<file path="config.mk">
export PLATFORM = asap7
export DESIGN_NAME = tile_result_packer
export DESIGN_NICKNAME = d
export VERILOG_FILES = /design/src/rtl/tile_result_packer.sv
export SDC_FILE = /design/constraint.sdc
export NUM_CORES = 1
export LEC_CHECK = 0
export ABC_CLOCK_PERIOD_IN_PS = 500
export BUFFER_PORTS_ARGS = -buffer_cell BUFx2_ASAP7_75t_R
export CORE_AREA = 1 1 16.5 16.7
export CORNER = BC
export CTS_CLUSTER_DIAMETER = 10
export DETAILED_ROUTE_END_ITERATION = 8
export DIE_AREA = 0 0 17.5 17.7
export MAX_ROUTING_LAYER = M5
export PLACE_DENSITY_LB_ADDON = 0.08
export SETUP_SLACK_MARGIN = 40.0
export SYNTH_ARGS = -nofsm -noshare
export SYNTH_HDL_FRONTEND = slang
export SYNTH_SLANG_ARGS = --single-unit
</file>
<file path="constraint.sdc">
# times in ps, capacitances in fF
create_clock -name clk -period 500 [get_ports clk]
set_clock_uncertainty 15 [all_clocks]
set_input_delay 75 -clock clk [delete_from_list [all_inputs] [get_ports clk]]
set_output_delay 75 -clock clk [all_outputs]
set_load 1 [all_outputs]
</file>
<file path="src/rtl/tile_result_packer.sv">
// Packs 16-bit per-pixel results into 32-bit memory words, pairing each even
// pixel with the odd pixel that follows it. A lone pixel goes out as a partial word.
module tile_result_packer #(
  parameter int unsigned FLUSH_TIMEOUT = 16
) (
  input  logic        clk,
  input  logic        rst_n,
  input  logic [31:0] in_addr,
  input  logic [15:0] in_data,
  input  logic        in_valid,
  output logic        in_ready,
  input  logic        in_flush,
  output logic [31:0] mem_addr,
  output logic [31:0] mem_wdata,
  output logic [3:0]  mem_byteen,
  output logic        mem_valid,
  input  logic        mem_ready,
  output logic        busy,
  output logic [15:0] word_count
);

  localparam int unsigned AW = 32;
  localparam int unsigned DW = 16;
  localparam int unsigned TW = 8;
  localparam logic [TW-1:0] TIMEOUT = TW'(FLUSH_TIMEOUT);

  logic          hold_valid;
  logic [AW-1:0] hold_addr;
  logic [DW-1:0] hold_data;
  logic [TW-1:0] timer;

  logic          out_free;
  logic          pair_match;
  logic          odd_mismatch;
  logic          accept;
  logic          emit;
  logic [AW-1:0] emit_addr;
  logic [31:0]   emit_wdata;
  logic [3:0]    emit_byteen;
  logic          hold_load;
  logic          hold_clear;

  // The hold register only ever contains even pixels, so +1 cannot wrap.
  assign out_free     = !mem_valid || mem_ready;
  assign pair_match   = hold_valid && (in_addr == hold_addr + 32'd1);
  assign odd_mismatch = hold_valid && in_addr[0] && !pair_match;
  assign in_ready     = out_free && !odd_mismatch;
  assign accept       = in_valid && in_ready;
  assign busy         = hold_valid || mem_valid;

  // Decide what (if anything) is emitted and how the hold register changes.
  always_comb begin
    emit        = 1'b0;
    emit_addr   = '0;
    emit_wdata  = '0;
    emit_byteen = '0;
    hold_load   = 1'b0;
    hold_clear  = 1'b0;
    if (out_free) begin
      if (accept) begin
        if (!hold_valid) begin
          if (in_addr[0]) begin
            emit        = 1'b1;
            emit_addr   = {1'b0, in_addr[AW-1:1]};
            emit_wdata  = {in_data, 16'h0000};
            emit_byteen = 4'b1100;
          end else begin
            hold_load = 1'b1;
          end
        end else if (pair_match) begin
          emit        = 1'b1;
          emit_addr   = {1'b0, hold_addr[AW-1:1]};
          emit_wdata  = {in_data, hold_data};
          emit_byteen = 4'b1111;
          hold_clear  = 1'b1;
        end else begin
          // New even pixel displaces the held one as a partial word.
          emit        = 1'b1;
          emit_addr   = {1'b0, hold_addr[AW-1:1]};
          emit_wdata  = {16'h0000, hold_data};
          emit_byteen = 4'b0011;
          hold_load   = 1'b1;
        end
      end else if (hold_valid &&
                   ((in_valid && odd_mismatch) || in_flush || timer == TIMEOUT)) begin
        emit        = 1'b1;
        emit_addr   = {1'b0, hold_addr[AW-1:1]};
        emit_wdata  = {16'h0000, hold_data};
        emit_byteen = 4'b0011;
        hold_clear  = 1'b1;
      end
    end
  end

  // Hold register and its age timer.
  always_ff @(posedge clk or negedge rst_n) begin
    if (!rst_n) begin
      hold_valid <= 1'b0;
      hold_addr  <= '0;
      hold_data  <= '0;
      timer      <= '0;
    end else if (hold_load) begin
      hold_valid <= 1'b1;
      hold_addr  <= in_addr;
      hold_data  <= in_data;
      timer      <= '0;
    end else if (hold_clear) begin
      hold_valid <= 1'b0;
      timer      <= '0;
    end else if (hold_valid && timer != TIMEOUT) begin
      timer <= timer + TW'(1);
    end
  end

  // Output word register; payload is frozen while stalled.
  always_ff @(posedge clk or negedge rst_n) begin
    if (!rst_n) begin
      mem_valid  <= 1'b0;
      mem_addr   <= '0;
      mem_wdata  <= '0;
      mem_byteen <= '0;
    end else if (emit) begin
      mem_valid  <= 1'b1;
      mem_addr   <= emit_addr;
      mem_wdata  <= emit_wdata;
      mem_byteen <= emit_byteen;
    end else if (mem_ready) begin
      mem_valid <= 1'b0;
    end
  end

  always_ff @(posedge clk or negedge rst_n) begin
    if (!rst_n) begin
      word_count <= '0;
    end else if (mem_valid && mem_ready) begin
      word_count <= word_count + 16'd1;
    end
  end

endmodule
</file>
==> results of run 1 <==
==> kinds of logic after synthesis <==
family                   after synthesis
AND/OR/NAND/NOR                      173
flip-flops                           139
XOR/XNOR                              54
AO/OA/AOI/OAI                        153
buffers and inverters                179
other                                  2
adder cells (fa/ha/maj)                1
==> power by group through the flow <==
stage | combinational [mW] | clock [mW] | sequential (mW)
2_1_floorplan | 0.339 | 0 | 0.544
3_3_place_gp | 0.463 | 0 | 0.555
3_5_place_dp | 0.464 | 0 | 0.555
4_1_cts | 0.474 | 0.423 | 0.545
5_1_grt | 0.506 | 0.437 | 0.549
6_report | 0.482 | 0.419 | 0.544
==> cells in the mapped netlist (all sizes together) <==
cell,count,area share [%]
TIEHI,1,0.041
XOR2,7,1.1
TIELO,1,0.041
OR5,6,0.66
XNOR2,47,7.1
NAND2,7,0.63
AND4,6,0.58
AOI22,1,0.14
INV,136,5.6
AO22,20,2.6
OA21,10,0.96
AOI211,1,0.16
MAJ,1,0.12
OAI22,1,0.14
NAND3,2,0.30
AO222,31,5.1
AND2,8,0.66
OR2,19,1.6
AND3,52,4.3
NOR3,4,0.60
AO221,1,0.14
BUF,43,3.4
OR3,30,2.5
AO21,52,4.6
NOR2,9,0.74
AND5,1,0.11
OR4,29,2.8
DFFASRHQN,139,50
OAI21,16,1.8
AO32,17,1.9
AOI21,3,0.33
==> sequential cells by signal, summed over array words and instances (netlist names) <==
name	count
hold_valid	1
hold_addr	32
timer	8
mem_byteen	2
hold_data	16
word_count	16
mem_wdata	32
mem_addr	31
mem_valid	1
==> how the worst max path moves through the flow <==
stage                          endpoint
after global placement    hold_addr[20]
after floorplan                in_ready
after detailed placement  hold_addr[19]
after CTS                      in_ready
after global routing           in_ready
final                          in_ready
==> critical path, delay by kind of cell, from the launching register on <==
family,cells,cell delay [ps]
flip-flops,1,53
buffers and inverters,3,45
AND/OR/NAND/NOR,6,160
AO/OA/AOI/OAI,2,36
==> layout make-up <==
cell class / count / area share (%)
sequential: 139 / 40.22
multi-input combinational: 382 / 33.76
timing repair buffer: 171 / 10.03
tie: 140 / 4.674
inverter: 136 / 4.541
clock buffer: 18 / 2.749
tap: 114 / 2.538
clock inverter: 14 / 1.491
==> metal layers <==
metal  track usage (%)  vias up  part of all wire, %
M5               2.819        0                  3.4
M3               18.58      455                   49
M1                   -     2849                    -
M7                   -        -                    0
M2               22.46     4401                   39
M6                   -        0                    0
M4               2.649       99                  7.7
==> what timing repair did <==
action,CTS,global route
resized for setup,4,3
cloned,1,0
setup endpoints to repair,1,1
pin swaps,4,8
setup buffers,13,12
endpoints found under the hold margin,0,0
==> metrics.md, run 1 <==
| Metric | Value |
|---|---|
| Result of the run | finished, final reports clean |
| Worst Reg2Reg Path Length in Cells | 11 |
| Startpoint of the worst-slack reg-to-reg timing path | hold_addr[10] |
| IO Count | 140 |
| CTS sink count | 139 |
| Total of warnings raised by yosys | 1 |
| Final instance area | 131.0 µm² |
| Area used by multi-input combinational logic | between 40 and 50 µm² |
| M3 wire length | 1.188 mm |
| Data arrival, critical path | 359 ps |
| Hold-fix buffers at CTS | 0 |
| Fin crit period | 449.4 ps |
| Maximum root-to-sink buffer count | 2 |
| M2 wire length | roughly 950 µm |
| Ratio of final minimum period to clock period | approximately 90% |
| Endpoint of the worst hold path | mem_wdata[25] |
| Floorplan die area | 309.8 µm² |
| Power after layout | 1.445 mW |
| Vias after detailed routing | 7804 |
| Synthesized instance count | 701 |
| # diodes | 0 |
| Post-synthesis xor/xnor area fraction | 8.166% |
| Average wire per standard cell | 2.162 µm |
| Hold Violations, Final | 0 |
| Largest fanout on the critical path | 5 |
| Cell at the root of the clock tree | BUFx4_ASAP7_75t_R |
| Setup repair after global routing missed its margin | false |
| Deepest level of the CTS H-tree | 4 |
| Cell Rows | 57 |
| Worst slack, placed | 64.72 ps |
| Overall overflow remaining after global route | 0 |
| Maximum achievable frequency | between 2 and 2.5 GHz |
| Headroom to the max-slew limit | 17.14% |
| Top library cells by usage in the layout, fill and taps aside | 139 x DFFASRHQNx1_ASAP7_75t_R, 139 x TIEHIx1_ASAP7_75t_R, 137 x BUFx2_ASAP7_75t_R |
| Global-route wire length before repair | roughly 3.8 mm |
| M4 WL | around 190 µm |
| Drc violations | 0 |
| Router iterations before antenna repair | 4 |
| Switching power summed over all nets | approximately 0.48 mW |
| Total of fill cells in the finished design | 1312 |
| Cell seen most often among critical-path stages | OR4x1_ASAP7_75t_R |
| Fraction of the mapped netlist area in simple logic gates | 15.39% |
| Via count of the first global-routing pass | 7274 |
| Reported leakage power | 62.21 nW |
| Clock Power Share | slightly below 30% |
| Required @ worst endpoint | 410 ps |
| Accumulated negative setup slack | 0 ps |
| Drt total wl | 2.408 mm |
| DPL Wire Length | between 1.5 and 2 mm |
| Initial standard-cell utilization of the core | around 45% |
| Antenna Violating Nets Remaining | 0 |
| Crit path from | hold_addr[10] |
| Total of endpoints with negative setup slack in the final report | 0 |
| Path category of the worst min-delay check | in2reg |
| Startpoint class of the critical path | flop |
| Cell area after synthesis | 106.4 µm² |
| Register share of total power | 37.6% |
| Share of post-route cells with drive strength above 1 | 36.10% |
| Number of DRC violations after detailed-routing iteration 0 | 212 |
| Seq cells post-synth | 139 |
| Maximum ir drop on the vdd rail | 3.881 mV |
| Max Slew Vio Count | 0 |
| Final critical-path setup slack | 50.64 ps |
| Area Growth Syn to Fin | 23.10% |
| Die X | 17.50 µm |
| Crit path largest cell delay | 53 ps |
| Worst min-delay path startpoint | in_data[9] |
| Netlist cell types | 39 |
| Switching power share of the total | 33.10% |
| Critical-path cell with the highest stage delay | DFFASRHQNx1_ASAP7_75t_R |
| Per-cell via count in the routed design | around 7 |
| PD cells | between 10000 and 15000 mW/mm² |
| R2R Path End | hold_addr[20] |
| Number of nets in the finished design | 1040 |
| Clock-pin slew reported for the worst setup and hold paths after clock tree synthesis | 16 ps |
| Main combinational cell family by area after synthesis | compound AO/OA/AOI/OAI gates |
| Routability congestion estimate from global placement | 0.6302 |
| Number of cells after detailed placement | 1056 |
| Post-place instance area | ~120 µm² |
| FF-to-FF setup slack | 83 ps |
| Post-synthesis compound-gate area fraction | 17.73% |
| Int Pwr | approximately 0.97 mW |
| Number of buffer cells added on primary ports | 138 |
| Gate power share | 33.4% |
| Smallest hold slack | 7.249 ps |
| Worst-path cell chain | OR4x2, BUFx6f, OR5x1, AO22x1, OR4x1, OR4x1, OR4x1, BUFx6f, NAND2x1, OA21x2, BUFx2 |
| Share of the yosys chip area belonging to registers | 49.51% |
| Largest net degree at the start of global routing | between 80 and 90 |
| Mean area per synthesized cell | around 0.15 µm² |
| Category of the critical setup timing path | reg2out |
| Utilization after layout | 55.12% |
| Worst hold path cell count | 2 |
| Final Non-Filler Cells | 1114 |
| Clock latency on the worst-skew pair | 63 ps |
| Slew at the pin closest to its max-slew limit | 265.1 ps |
| Core region area | 237.7 µm² |
| Area share of fa/ha/maj cells after synthesis | less than 1% |
| Critical path capture point type | primary output |
| Clock tree from TritonCTS | done |
| Reported max-cap violation count | 0 |
| Total global routing track utilization | between 10% and 20% |
| Sequential cell area | 52.69 µm² |
| Overall die height | between 15 and 20 µm |
| Clock buffer count from CTS | 17 |
Note: power is estimated with default switching activity, not from simulation.
==> inputs of run 2 (changes only) <==
--- a/config.mk
+++ b/config.mk
@@ -7,14 +7,17 @@
 export LEC_CHECK = 0
 export ABC_CLOCK_PERIOD_IN_PS = 500
 export BUFFER_PORTS_ARGS = -buffer_cell BUFx2_ASAP7_75t_R
-export CORE_AREA = 1 1 16.5 16.7
+export CELL_PAD_IN_SITES_DETAIL_PLACEMENT = 1
+export CELL_PAD_IN_SITES_GLOBAL_PLACEMENT = 2
+export CORE_AREA = 1 1 17.7 17.9
 export CORNER = BC
 export CTS_CLUSTER_DIAMETER = 10
 export DETAILED_ROUTE_END_ITERATION = 8
-export DIE_AREA = 0 0 17.5 17.7
+export DIE_AREA = 0 0 18.7 18.9
 export MAX_ROUTING_LAYER = M5
 export PLACE_DENSITY_LB_ADDON = 0.08
 export SETUP_SLACK_MARGIN = 40.0
+export SLEW_MARGIN = 30
 export SYNTH_ARGS = -nofsm -noshare
 export SYNTH_HDL_FRONTEND = slang
 export SYNTH_SLANG_ARGS = --single-unit
==> constraint.sdc (replaced) <==
# times in ps, capacitances in fF
create_clock -name clk -period 500 [get_ports clk]
set_clock_uncertainty 15 [all_clocks]
set_input_delay 25 -clock clk [delete_from_list [all_inputs] [get_ports clk]]
set_output_delay 25 -clock clk [all_outputs]
set_load 1 [all_outputs]
==> metrics.md, run 2 (synthesis results as in run 1) <==
| Metric | Value |
|---|---|
| Floorplan die area | 353.4 µm² (was 309.8 µm²) |
| Global-route wire length before repair | 4.402 mm (was 3.768 mm) |
| Cell Rows | 62 (was 57) |
| Core region area | 278.4 µm² (was 237.7 µm²) |
| Share of post-route cells with drive strength above 1 | 45.40% (was 36.10%) |
| Reported max-cap violation count | 0 (unchanged) |
| Overall die height | 18.90 µm (was 17.70 µm) |
| Ratio of final minimum period to clock period | 89.20% (was 89.87%) |
| Gate power share | 35.9% (was 33.4%) |
| Headroom to the max-slew limit | 40.66% (was 17.14%) |
| Endpoint of the worst hold path | hold_addr[7] (was mem_wdata[25]) |
| Clock tree from TritonCTS | done (unchanged) |
| Worst Reg2Reg Path Length in Cells | 10 (was 11) |
| Hold Violations, Final | 0 (unchanged) |
| Area Growth Syn to Fin | 34.95% (was 23.10%) |
| Per-cell via count in the routed design | 6.635 (was 7.005) |
| Drt total wl | 2.811 mm (was 2.408 mm) |
| Category of the critical setup timing path | reg2out (unchanged) |
| Accumulated negative setup slack | 0 ps (unchanged) |
| Utilization after layout | 51.58% (was 55.12%) |
| Regs by FF count | hold_addr: 32 flops, mem_wdata: 32 flops, mem_addr: 31 flops (unchanged) |
| Worst-path cell chain | OR4x2, OR4x2, OR4x1, XNOR2x1, OR5x1, OR4x1, BUFx6f, NAND2x1, OA21x2, BUFx2 (was OR4x2, BUFx6f, OR5x1, AO22x1, OR4x1, OR4x1, OR4x1, BUFx6f, NAND2x1, OA21x2, BUFx2) |
| Slew at the pin closest to its max-slew limit | 189.9 ps (was 265.1 ps) |
| Leading cell type in the layout, fill and taps excluded | BUFx2_ASAP7_75t_R |
| Die X | 18.70 µm (was 17.50 µm) |
| Crit path largest cell delay | 56 ps (was 53 ps) |
| GRT M3 Usage | 21.24% (was 18.58%) |
| Via count of the first global-routing pass | 8524 (was 7274) |
| Cell at the root of the clock tree | BUFx4_ASAP7_75t_R (unchanged) |
| Reported leakage power | 68.60 nW (was 62.21 nW) |
| Most heavily used metal layer in global routing | M3 (was M2) |
| Number of cells after detailed placement | 1063 (was 1056) |
| Fin crit period | 446.0 ps (was 449.4 ps) |
| Clock-pin slew reported for the worst setup and hold paths after clock tree synthesis | 13 ps (was 16 ps) |
| Overall overflow remaining after global route | 0 (unchanged) |
| Clock Power Share | 27.7% (was 29.0%) |
| Number of nets in the finished design | 1214 (was 1040) |
| Vias after detailed routing | 8612 (was 7804) |
| Grt M4 use | 2.369% (was 2.649%) |
| Maximum root-to-sink buffer count | 2 (unchanged) |
| Router iterations before antenna repair | 3 (was 4) |
| Drc violations | 0 (unchanged) |
| DPL Wire Length | 1.793 mm (was 1.618 mm) |
| IO Count | 140 (unchanged) |
| FF-to-FF setup slack | 77 ps (was 83 ps) |
| Switching power summed over all nets | 0.5013 mW (was 0.4783 mW) |
| Final Non-Filler Cells | 1298 (was 1114) |
| Critical-path cell with the highest stage delay | DFFASRHQNx1_ASAP7_75t_R (unchanged) |
| M2 Use GR | 21.13% (was 22.46%) |
| Int Pwr | 1.002 mW (was 0.9665 mW) |
| Required @ worst endpoint | 460 ps (was 410 ps) |
| Deepest level of the CTS H-tree | 4 (unchanged) |
| Clock buffer count from CTS | 17 (unchanged) |
| # diodes | 0 (unchanged) |
| R2R Path End | mem_wdata[31] (was hold_addr[20]) |
| Number of DRC violations after detailed-routing iteration 0 | 167 (was 212) |
| Number of buffer cells added on primary ports | 138 (unchanged) |
| Initial standard-cell utilization of the core | 38.22% (was 44.77%) |
| Setup repair after global routing missed its margin | false (unchanged) |
| Total of endpoints with negative setup slack in the final report | 0 (unchanged) |
| Data arrival, critical path | 406 ps (was 359 ps) |
| Clock latency on the worst-skew pair | 63 ps (about the same) |
| Worst hold path cell count | 5 (was 2) |
| Total of fill cells in the finished design | 1957 (was 1312) |
| Register share of total power | 36.5% (was 37.6%) |
| Result of the run | finished, final reports clean (unchanged) |
| Worst min-delay path startpoint | in_addr[7] (was in_data[9]) |
| PD cells | 10470 mW/mm² (was 11030 mW/mm²) |
| Average wire per standard cell | 2.166 µm (was 2.162 µm) |
| Critical path capture point type | primary output (unchanged) |
| Largest fanout on the critical path | 51 (was 5) |
| Post-place instance area | 123.1 µm² (was 123.0 µm²) |
| Largest net degree at the start of global routing | 65 (was 84) |
| CTS sink count | 139 (unchanged) |
| Startpoint class of the critical path | flop (unchanged) |
| Total global routing track utilization | 12.65% (was 12.31%) |
| Antenna Violating Nets Remaining | 0 (unchanged) |
| Maximum achievable frequency | 2.242 GHz (was 2.225 GHz) |
| Path category of the worst min-delay check | in2reg (unchanged) |
| Final instance area | 143.6 µm² (was 131.0 µm²) |
| Top library cells by usage in the layout, fill and taps aside | 333 x BUFx2_ASAP7_75t_R, 139 x DFFASRHQNx1_ASAP7_75t_R, 139 x TIEHIx1_ASAP7_75t_R (was 139 x DFFASRHQNx1_ASAP7_75t_R, 139 x TIEHIx1_ASAP7_75t_R, 137 x BUFx2_ASAP7_75t_R) |
| Max Slew Vio Count | 0 (unchanged) |
| Startpoint of the worst-slack reg-to-reg timing path | hold_addr[9] (was hold_addr[10]) |
| Maximum ir drop on the vdd rail | 3.858 mV (was 3.881 mV) |
| Switching power share of the total | 33.36% (was 33.10%) |
| Routability congestion estimate from global placement | 0.5912 (was 0.6302) |
run 2: what timing repair did:
action | in CTS | in global routing
endpoints found under the setup margin | 18 | 1
endpoints found under the hold margin | 154 | 0
gates cloned | 0 | 0
hold buffers | 196 | 0
setup buffers | 3 | 4
resized for setup | 4 | 1
pin swaps | 1 | 0
run 2: worst max path at each step:
stage	start	endpoint	slack (ps)	depth (start not counted)
after global routing	hold_addr[9]	in_ready	42	10
after global placement	hold_addr[0]	mem_wdata[29]	39	9
after floorplan	hold_addr[0]	hold_addr[1]	156	12
after detailed placement	hold_addr[0]	mem_wdata[31]	34	9
after CTS	hold_addr[8]	in_ready	43	10
final	hold_addr[9]	in_ready	54	10
run 2: final cells by class:
cell class / count / area (µm²) / share of cell area [%]
timing repair buffer: 346 / 25.65 / 17.86
clock inverter: 14 / 1.968 / 1.371
tie: 140 / 6.124 / 4.264
clock buffer: 18 / 3.543 / 2.467
inverter: 136 / 5.949 / 4.142
tap: 124 / 3.616 / 2.518
sequential: 139 / 52.69 / 36.69
multi-input combinational: 381 / 44.08 / 30.69
run 2: metrics by stage:
stage | power [mW] | hold WS (ps) | setup WS (ps)
2_1_floorplan | 0.8834 | -6.904 | 156.3
3_3_place_gp | 1.020 | 24.87 | 39.37
3_5_place_dp | 1.025 | 25.15 | 33.54
4_1_cts | 1.506 | 0.7596 | 43.37
5_1_grt | 1.553 | 1.156 | 41.98
6_report | 1.503 | 3.447 | 54.01
run 2: critical path, delay by kind of cell, from the launching register on:
family          cells  cell delay (ps)
compound gates      1               17
xor+xnor            1               16
buf+inv             2               45
flops               1               56
simple gates        6              201
run 2: power groups by stage:
stage | sequential (mW) | combinational [mW] | clock (mW)
floorplan | 0.544 | 0.339 | 0
global placement | 0.554 | 0.466 | 0
detailed placement | 0.556 | 0.469 | 0
CTS | 0.548 | 0.537 | 0.421
global route | 0.554 | 0.566 | 0.434
finish | 0.548 | 0.539 | 0.416
run 2: metal layers:
layer	routed length [µm]	vias to the layer above
M1	-	3196
M5	74	0
M7	0	-
M6	0	0
M3	1484	415
M2	1069	4908
M4	182	93
